`src/rtl/hidden_cpu_feeder_pkg.sv`:
```
// hidden_cpu_feeder_pkg: shared FSM/phase types, pin-bus bit positions and opcode codes
package hidden_cpu_feeder_pkg;
   typedef enum logic [2:0] {S_IDLE, S_LOAD, S_RST_CPU, S_RUN, S_DRAIN, S_DONE} state_e;
   typedef enum logic {PH_A = 1'b0, PH_B = 1'b1} phase_e;
   localparam int CLK_BIT = 0;
   localparam int RST_BIT = 1;
   localparam int INSTR_LSB = 2;
   localparam int INSTR_W = 6;
   localparam logic [1:0] OPC_0 = 2'd0;
   localparam logic [1:0] OPC_1 = 2'd1;
   localparam logic [1:0] OPC_2 = 2'd2;
   localparam logic [1:0] OPC_3 = 2'd3;
endpackage

```
`src/rtl/hidden_cpu_feeder_prog_mem.sv`:
```
// feeder_prog_mem: program store, synchronous write and asynchronous read
module feeder_prog_mem
   import hidden_cpu_feeder_pkg::*;
#(
   parameter int DEPTH = 16,
   parameter int ADDR_W = 4
) (
   input  logic               clk,
   input  logic               we,
   input  logic [ADDR_W-1:0]  waddr,
   input  logic [INSTR_W-1:0] wdata,
   input  logic [ADDR_W-1:0]  raddr,
   output logic [INSTR_W-1:0] rdata
);
   logic [INSTR_W-1:0] mem [DEPTH];
   always_ff @(posedge clk) if (we) mem[waddr] <= wdata;
   assign rdata = mem[raddr];
endmodule

```
`src/rtl/hidden_cpu_feeder.sv`:
```
// hidden_cpu_feeder: loads a program, clocks/resets the hidden CPU over its pin bus and streams results back.
// Define PC_TRACK_EN to fetch from the CPU's reported pc instead of a sequential pointer.
module hidden_cpu_feeder
   import hidden_cpu_feeder_pkg::*;
#(
   parameter int DEPTH = 16,
   parameter int ADDR_W = 4,
   parameter int RST_CYCLES = 2
) (
   input  logic       clk,
   input  logic       rst,
   input  logic       load_valid,
   output logic       load_ready,
   input  logic [5:0] load_data,
   input  logic       load_last,
   input  logic       start,
   input  logic       stop,
   output logic       busy,
   output logic       done,
   output logic [7:0] cpu_io_in,
   input  logic [7:0] cpu_io_out,
   output logic [7:0] result,
   output logic       result_valid
);
   localparam int CNT_W = ADDR_W + 2;
   state_e state_q, state_d;
   phase_e ph_q, ph_d;
   logic [ADDR_W-1:0] wptr_q, wptr_d, addr_q, addr_d, waddr, raddr;
   logic [ADDR_W:0] len_q, len_d;
   logic [CNT_W-1:0] cnt_q, cnt_d;
   logic [INSTR_W-1:0] instr_q, instr_d, rdata, pin_instr;
   logic [7:0] result_q, result_d;
   logic result_valid_q, result_valid_d, first_q, first_d, stop_q, stop_d;
   logic idle_like, beat, we, last_step;

   feeder_prog_mem #(.DEPTH(DEPTH), .ADDR_W(ADDR_W)) u_mem (
      .clk(clk), .we(we), .waddr(waddr), .wdata(load_data), .raddr(raddr), .rdata(rdata)
   );

   assign idle_like = state_q == S_IDLE || state_q == S_DONE;
   assign load_ready = idle_like || state_q == S_LOAD;
   assign beat = load_valid && load_ready;
   assign waddr = idle_like ? '0 : wptr_q;
   assign busy = state_q == S_RST_CPU || state_q == S_RUN || state_q == S_DRAIN;
   assign done = state_q == S_DONE;
   assign result = result_q;
   assign result_valid = result_valid_q;
`ifdef PC_TRACK_EN
   assign raddr = cpu_io_out[ADDR_W-1:0];
   assign last_step = {1'b0, addr_q} + 1'b1 >= len_q || cnt_q == CNT_W'(4*DEPTH-1);
`else
   assign raddr = cnt_q[ADDR_W-1:0];
   assign last_step = {1'b0, addr_q} + 1'b1 >= len_q;
`endif
   // instruction is live from memory in phase A and held through phase B
   assign pin_instr = state_q != S_RUN ? '0 : ph_q == PH_A ? rdata : instr_q;
   assign cpu_io_in[7:INSTR_LSB] = pin_instr;
   assign cpu_io_in[RST_BIT] = state_q == S_RST_CPU;
   assign cpu_io_in[CLK_BIT] = (state_q == S_RST_CPU || state_q == S_RUN) && ph_q == PH_B;

   always_comb begin
      state_d = state_q;
      ph_d = PH_A;
      wptr_d = wptr_q;
      len_d = len_q;
      cnt_d = cnt_q;
      addr_d = addr_q;
      instr_d = instr_q;
      result_d = result_q;
      result_valid_d = 1'b0;
      first_d = first_q;
      stop_d = stop_q;
      we = 1'b0;
      if (beat) begin
         we = 1'b1;
         wptr_d = waddr + 1'b1;
         state_d = S_LOAD;
         if (load_last || waddr == ADDR_W'(DEPTH-1)) begin
            state_d = S_IDLE;
            len_d = {1'b0, waddr} + 1'b1;
         end
      end else if (start && idle_like) begin
         state_d = len_q == '0 ? S_DONE : S_RST_CPU;
         cnt_d = '0;
      end
      case (state_q)
         S_RST_CPU: begin
            ph_d = ph_q == PH_A ? PH_B : PH_A;
            cnt_d = ph_q == PH_B ? cnt_q + 1'b1 : cnt_q;
            if (ph_q == PH_B && cnt_q == CNT_W'(RST_CYCLES-1)) begin
               state_d = S_RUN;
               cnt_d = '0;
               first_d = 1'b1;
               stop_d = 1'b0;
            end
         end
         S_RUN: begin
            ph_d = ph_q == PH_A ? PH_B : PH_A;
            if (ph_q == PH_A) begin
               addr_d = raddr;
               instr_d = rdata;
               first_d = 1'b0;
               stop_d = stop;
               result_d = first_q ? result_q : cpu_io_out;
               result_valid_d = !first_q;
            end else begin
               cnt_d = cnt_q + 1'b1;
               state_d = stop || stop_q || last_step ? S_DRAIN : S_RUN;
            end
         end
         S_DRAIN: begin
            result_d = cpu_io_out;
            result_valid_d = 1'b1;
            state_d = S_DONE;
         end
         default: ;
      endcase
   end

   always_ff @(posedge clk) begin
      if (rst) begin
         state_q <= S_IDLE;
         ph_q <= PH_A;
         wptr_q <= '0;
         len_q <= '0;
         cnt_q <= '0;
         addr_q <= '0;
         instr_q <= '0;
         result_q <= '0;
         result_valid_q <= 1'b0;
         first_q <= 1'b0;
         stop_q <= 1'b0;
      end else begin
         state_q <= state_d;
         ph_q <= ph_d;
         wptr_q <= wptr_d;
         len_q <= len_d;
         cnt_q <= cnt_d;
         addr_q <= addr_d;
         instr_q <= instr_d;
         result_q <= result_d;
         result_valid_q <= result_valid_d;
         first_q <= first_d;
         stop_q <= stop_d;
      end
   end
endmodule

```
`config.mk`:
```
export PLATFORM = asap7
export DESIGN_NAME = hidden_cpu_feeder
export DESIGN_NICKNAME = d
export VERILOG_FILES = /design/src/rtl/hidden_cpu_feeder_pkg.sv /design/src/rtl/hidden_cpu_feeder_prog_mem.sv /design/src/rtl/hidden_cpu_feeder.sv
export SDC_FILE = /design/constraint.sdc
export NUM_CORES = 1
export LEC_CHECK = 0
export BUFFER_PORTS_ARGS = -buffer_cell BUFx2_ASAP7_75t_R
export CORE_ASPECT_RATIO = 2
export CORE_MARGIN = 1
export CORE_UTILIZATION = 32
export CORNER = TC
export DETAILED_ROUTE_END_ITERATION = 7
export REMOVE_ABC_BUFFERS = 1
export SKIP_LAST_GASP = 1
export SYNTH_ARGS = -nofsm -noshare
export SYNTH_HDL_FRONTEND = slang
export SYNTH_HIERARCHICAL = 1
export SYNTH_MINIMUM_KEEP_SIZE = 0
export SYNTH_SLANG_ARGS = --single-unit
```
`constraint.sdc`:
```
# times in ps, capacitances in fF
create_clock -name clk -period 830 [get_ports clk]
set_input_delay 166 -clock clk [delete_from_list [all_inputs] [get_ports clk]]
set_output_delay 166 -clock clk [all_outputs]
set_load 2 [all_outputs]
```
Yosys cells after proc, flatten, opt, wreduce, memory -nomap -nowiden
Memories as Yosys holds them, arrays and structs flattened. A register that Yosys moved wholly into a read port is not among the register bits. Cells that the tools add are included.

$mul: 0. Reductions and logical operators: 22. Mux-type cells: 34. Add/subtract/negate cells: 4. Div/mod/pow operators: 0. Shift operators: 0. Bitwise logic cells: 2. Magnitude comparators: 1. Eq/ne operators: 12.

Operators by type and width (number): 6-bit 2-to-1 mux (7); 3-bit 2-to-1 mux (6); 8-bit 2-to-1 mux (2); 8-bit one-hot mux with 2 select lines (1); 4-bit 2-to-1 mux (3); 6-bit one-hot mux with 2 select lines (1); 4-bit by 1-bit adder with 5-bit output (second input constant) (2); 1-bit 2-to-1 mux (10); 3-bit one-hot mux with 3 select lines (1); 1-bit logical OR (7); 6-bit by 1-bit adder with 6-bit output (second input constant) (1); 3-bit by 2-bit == test with 1-bit output (second input constant) (2); 3-bit == test (second input constant) (2); 6-bit by 1-bit == test with 1-bit output (second input constant) (1); 1-bit one-hot mux with 2 select lines (3); 3-bit AND reduction (2); 5-bit greater-or-equal comparator (1); 5-bit zero test (1); 4-bit by 1-bit adder with 4-bit output (second input constant) (1); 4-bit == test (second input constant) (1); 1-bit logical AND (4); 2-bit inequality test (second input constant) (2); 2-bit AND reduction (2); 2-bit nonzero test (2); other kinds (8) (10).

Input bits: 20. Bits in writable memories: 96. Register bits after elaboration: 40. Word-level logic and storage cells: 87. Output and inout bits: 20. ROM bits: 0. Bits in latches: 0. Memories: 1.

Memories: u_mem.mem (depth 16, bits a word 6, rd ports 1, clocked after memory_dff 1, wr ports 1, line hidden_cpu_feeder_prog_mem.sv:15) `logic [INSTR_W-1:0] mem [DEPTH];`.

Logic depth before layout (Yosys ltp)
Gate-level depths: netlist of run 1.

Word-level depth: 9. Depth in mapped cells: 10. Depth with buffers taken out: 8.

By module
Netlist of run 1, hierarchy kept.

By module, submodules not included: feeder_prog_mem (area each 68.599 µm², cells an instance 520, instances 1, sequential area each 27.994 µm²); hidden_cpu_feeder (area each 32.047 µm², cells an instance 258, instances 1, sequential area each 11.664 µm²).

Worst setup path after synthesis of run 1
No wires, ideal clock.

Path type: reg2out. Start point: register cnt_q[0] (netlist name). End point: output cpu_io_in[2]. Arrival: 275.9 ps. Buffers on the path: 1. Cell stages (with the launch flop): 9. Setup slack: 388.1 ps. Path through: DFFHQNx1 > INVx1 > INVx2 > BUFx2 > OA211x2 > OA33x2 > AND2x4 > NAND2x1 > OAI21x1.

RTL lines: end: declaration (line hidden_cpu_feeder.sv:20) `output logic [7:0] cpu_io_in,`.

==> results of run 1 <==
per-layer routing:
| metal | wire (um) | GRT usage, % |
|---|---|---|
| M5 | 43 | 1.83 |
| M3 | 1290 | 16.9 |
| M7 | 0 | 0 |
| M6 | 0 | 0 |
| M4 | 108 | 1.89 |
| M2 | 725 | 12.1 |
registers in the layout, indices dropped and copies added, names as in the netlist:
register	flops
first_q	1
addr_q	4
u_mem/mem	96
state_q	3
wptr_q	4
result	8
stop_q	1
cnt_q	6
instr_q	6
len_q	5
ph_q	1
result_valid	1
kinds of logic (layout without fill, tap and decap cells):
logic type	after synthesis	in the layout	share of synthesized area [%]
flops	136	136	39.4
compound gates	233	233	25.5
xor+xnor	3	3	0.493
buf+inv	141	159	10.1
simple gates	265	265	24.6
cell type report:
cell class              instances  area (um2)  share of cell area [%]
well taps                     184        5.37                    4.83
repair buffers                 41        3.08                    2.77
inverters                      86        3.99                    3.60
flip-flops and latches        136        39.7                    35.7
multi-input cells             501        50.9                    45.8
clock buffers                  32        8.14                    7.32
final timing paths:
path	from	slack [ps]	depth (start not counted)	end
worst max register to register	state_q[0]	406	7	u_mem/mem[4][0]
worst max-delay path	cnt_q[1]	205	9	cpu_io_in[5]
worst min-delay path	len_q[1]	65	1	len_q[1]
worst min register to register	len_q[1]	65	1	len_q[1]
power by group through the flow:
| stage | registers, mW | logic (mW) | clock network [mW] |
|---|---|---|---|
| 2_1_floorplan | 0.268 | 0.0945 | 0 |
| 3_3_place_gp | 0.271 | 0.112 | 0 |
| 3_5_place_dp | 0.271 | 0.112 | 0 |
| 4_1_cts | 0.266 | 0.113 | 0.294 |
| 5_1_grt | 0.267 | 0.118 | 0.301 |
| 6_report | 0.266 | 0.112 | 0.291 |
stage by stage:
step / setup slack [ps] / instance area (um2) / util (%)
5_1_grt: 185 / 111 / 35.9
3_3_place_gp: 285 / 103 / 33.2
4_1_cts: 196 / 111 / 35.9
2_1_floorplan: 132 / 94.5 / -
3_5_place_dp: 282 / 103 / 33.2
6_report: 205 / 111 / 35.9
cells in the mapped netlist (2+ instances only):
cell and number:
AND3x1 7, OAI21x1 8, AND4x1 2, AOI211x1 3, BUFx12f 3, NAND2x2 2
BUFx3 9, NOR2x1 42, INVx1 79, DFFHQNx1 136, BUFx6f 15, OR2x2 5
AO21x1 37, AOI21x1 4, INVx3 3, OA31x2 2, BUFx4f 8, OA21x2 89
AND2x4 6, OA33x2 13, OA211x2 71, OR4x1 12, NAND2x1 154, XNOR2x2 2
AND3x4 5, AND5x1 2, INVx4 2, INVx2 2, AND2x2 16, BUFx2 20
OR3x1 4, OR5x1 8, AO32x1 3
==> impl_metrics.yaml, run 1 <==
logic_synthesis:
  synth_area_per_cell_um2: 0.129
  synth_top_cell_area_share_pct: 39.4
  synthArstFlopShare_pct: 0
  synth-main-ff-cell: "DFFHQNx1"
  synth.top_cells.by_area: "DFFHQNx1 (39%), NAND2x1 (13%), OA21x2 (9.0%)"
  synth_top_area_cell: "DFFHQNx1"
  synthCells: 778
  yosys_warnings: 33
  synth_seq_area_share_pct: 39.4
  ys_ff_latch: 136
  synth_cell_types: 37
  syn_area_um2: 101
place:
  hpwlAfterDp_um: 1550
  place_inst: 948
  gp_congestion: 0.572
  port_buffers: 39
critical_path:
  crit_path_end_kind: "output pin"
  critPathBufInv: 3
  cpLargestDelayFamily: "buffers and inverters"
  required_ps: 664
  crit_fanout: 70
  cp-start-kind: "flip-flop"
  arrival_ps: 459
  cp_cell_sequence: "INVx3, BUFx6f, NAND2x1, OA211x2, OA33x2, AND2x4, NAND2x1, OAI21x1, BUFx2"
  critPathSlowestCell: "INVx3"
  slowest_delay_ps: 76
  critPathKind: "flip-flop to output pin"
  critPathMostFrequentCell: "NAND2x1"
floorplan:
  fp.dieArea_um2: 394
  dieWidth_um: 14.5
  initial_core_util_pct: 32.5
  std_cell_rows: 92
  core_um2: 310
  ioPinCount: 40
  die_h_um: 27.1
clock_tree:
  ctsResizeCount: 0
  cts.sinks: 136
  path_clk_slew_ps: 12
  cts_setup_buffers: 0
  clk_latency_ps: 81
  hold_buffers: 0
  cts_tree: "built"
  cts_buffers: 17
  htreeDepth: 4
  clk_path_buf_depth: 2
  cts_root_buf: "BUFx8"
drt:
  drc: 0
  via_per_inst: 6.65
  firstDrtPassIters: 4
  dr_total_vias: 6516
  antenna_left: 0
  wl_per_cell_um: 2.21
  drt_iter0_markers: 105
  drt_wl_total_um: 2170
layout:
  drive_gt1_share_pct: 36.7
  final_common_cell: "NAND2x1"
  fill_cells: 1479
  layout_common_cells: "NAND2x1 (154), DFFHQNx1 (136), OA21x2 (89)"
  antenna_cells: 0
  syn_to_final_growth_pct: 10.4
  instances_no_fill: 980
  layout.nets: 803
power_and_ir_drop:
  p_int_mw: 0.510
  vdd_drop_max_mv: 1.93
  clkPwrFrac_pct: 43.5
  pwr-share-comb_pct: 16.8
  p_total_mw: 0.669
  seqPwrFrac_pct: 39.7
  leakagePower_nw: 106
  swShare_pct: 23.8
  power_density_mw_per_mm2: 6020
  switchingPower_mw: 0.160
timing:
  tightest_slew_ps: 245
  timing.hold.ws_ps: 65.3
  hold_viol_final: 0
  rsz0062_at_grt: "false"
  setup_tns_ps: 0
  setup_viol: 0
  drv_slew: 0
  fmax_mhz: 1600
  fin_crit_sh_pct: 75.3
  slew_headroom_pct: 23.4
  finClkSkew_ps: 8.29
  fin_crit_ps: 625
global_routing:
  grt_first_pass_wirelength_um: 3280
  grtUsageTotal_pct: 6.89
  grt_pass1_vias: 5969
  grt_overflow_total: 0
  grt_max_degree: 71
run_status:
  outcome: "finished, final reports clean"
hold_path:
  hold_path_class: "flip-flop to flip-flop"
run:
  cap_violations: 0
(Power assumes the default switching activity.)
==> inputs of run 2 (changes only) <==
==> constraint.sdc (replaced) <==
# times in ps, capacitances in fF
create_clock -name clk -period 610 [get_ports clk]
set_input_delay 122 -clock clk [delete_from_list [all_inputs] [get_ports clk]]
set_output_delay 122 -clock clk [all_outputs]
set_load 2 [all_outputs]
==> impl_metrics.yaml, run 2 (synthesis results as in run 1) <==
global_routing:
  grt_pass1_vias: 6088
  grt_first_pass_wirelength_um: 3320
  grt_overflow_total: 0
  m3_usage_pct: 16.8
  grt_busiest_layer: "M3"
  grt_max_degree: 51
  gr-usage-m4_pct: 1.79
  grtUsageTotal_pct: 6.94
  grtUsagem2_pct: 12.5
layout:
  drive_gt1_share_pct: 36.9
  largest-register: "u_mem/mem"
  layout_common_cells: "NAND2x1 (154), DFFHQNx1 (136), OA21x2 (89)"
  multiInputGateArea_um2: 50.9
  design_area_um2: 111
  syn_to_final_growth_pct: 9.89
  fill_cells: 1466
  largest_reg_flops: 96
  register_area_um2: 39.7
  final_common_cell: "NAND2x1"
  layout.nets: 806
  fin_util_pct: 35.7
  antenna_cells: 0
run:
  cap_violations: 0
clock_tree:
  cts_buffers: 17
  cts_tree: "built"
  cts.sinks: 136
  clk_latency_ps: 79
  cts_root_buf: "BUFx8"
  htreeDepth: 4
  cts_setup_buffers: 0
  clk_path_buf_depth: 2
  ctsResizeCount: 0
  hold_buffers: 0
  path_clk_slew_ps: 12
power_and_ir_drop:
  seqPwrFrac_pct: 41.3
  swShare_pct: 25.7
  leakagePower_nw: 106
  clkPwrFrac_pct: 41.1
  p_int_mw: 0.652
  pwr-share-comb_pct: 17.6
  switchingPower_mw: 0.226
  power_density_mw_per_mm2: 7930
  vdd_drop_max_mv: 2.45
timing:
  fin_crit_ps: 571
  finClkSkew_ps: 7.63
  fin_crit_sh_pct: 93.5
  tightest_slew_ps: 169
  fmax_mhz: 1750
  setup_viol: 0
  drv_slew: 0
  rsz0062_at_grt: "false"
  setup_tns_ps: 0
  slew_headroom_pct: 47.2
  hold_viol_final: 0
place:
  port_buffers: 39
  hpwlAfterDp_um: 1560
  placed_cell_area_um2: 103
  gp_congestion: 0.551
critical_path:
  r2r_cells: 7
  cp-start-kind: "flip-flop"
  crit_fanout: 50
  required_ps: 488
  arrival_ps: 449
  crit_path_end_kind: "output pin"
  critPathKind: "flip-flop to output pin"
floorplan:
  fp.dieArea_um2: 394
  std_cell_rows: 92
  ioPinCount: 40
  core_um2: 310
  initial_core_util_pct: 32.5
  dieWidth_um: 14.5
  die_h_um: 27.1
run_status:
  outcome: "finished, final reports clean"
drt:
  via_per_inst: 6.64
  drt_wl_total_um: 2180
  drc: 0
  firstDrtPassIters: 4
  drt_iter0_markers: 120
  dr_total_vias: 6525
  antenna_left: 0
  wl_per_cell_um: 2.21
hold_path:
  hold_path_class: "flip-flop to flip-flop"
  whs_path_depth: 1
run 2: cell count changes in the layout (fill, tap and decap cells not counted):
cell    change
BUFx3       +2
BUFx10      -3
INVx5       +1
INVx3       +6
BUFx24      -1
BUFx4f      -3
BUFx6f      +1
INVx6       +1
BUFx2       -1
run 2: layout make-up:
type,count,share of cell area (%)
multi-input combinational,501,46.0
sequential,136,35.9
clock buffer,24,6.02
tap,184,4.85
inverter,86,3.61
timing repair buffer,44,3.07
clock inverter,8,0.593
run 2: per-stage QoR:
step	worst slack [ps]	hold slack (ps)	total power, mW	instances
finish	39.4	63.9	0.877	983
global route	18.1	65.9	0.901	983
CTS	43.1	63.5	0.883	983
detailed placement	128	62.6	0.524	951
global placement	128	63.1	0.524	951
floorplan	-43.7	58.6	0.494	723
run 2: per-layer routing:
layer	up-vias	share of wire (%)	wire (um)
M7	-	0	0
M6	0	0	0
M5	0	2.5	55
M4	35	4.3	94
M3	215	59	1290
M2	3625	34	741
M1	2650	-	-
run 2: worst max-delay path, stage by stage, from the launching register on:
cell	delay (ps)
DFFHQNx1	63
INVx3	68
BUFx6f	50
NAND2x1	10
OA211x2	37
OA33x2	40
AND2x4	22
NAND2x1	17
OAI21x1	17
BUFx2	27
run 2: path summary, 6_finish.rpt:
check | start | slack, ps | to
setup / recovery | cnt_q[1] | 39 | cpu_io_in[2]
hold / removal | len_q[1] | 64 | len_q[1]
setup reg to reg | state_q[0] | 187 | u_mem/mem[5][0]
hold reg to reg | len_q[1] | 64 | len_q[1]
run 2: power groups by stage:
stage	Combinational (mW)	Sequential, mW	Clock, mW
after global routing	0.162	0.365	0.374
after CTS	0.155	0.363	0.365
after floorplan	0.129	0.365	0
after detailed placement	0.154	0.370	0
final	0.154	0.363	0.360
after global placement	0.154	0.370	0
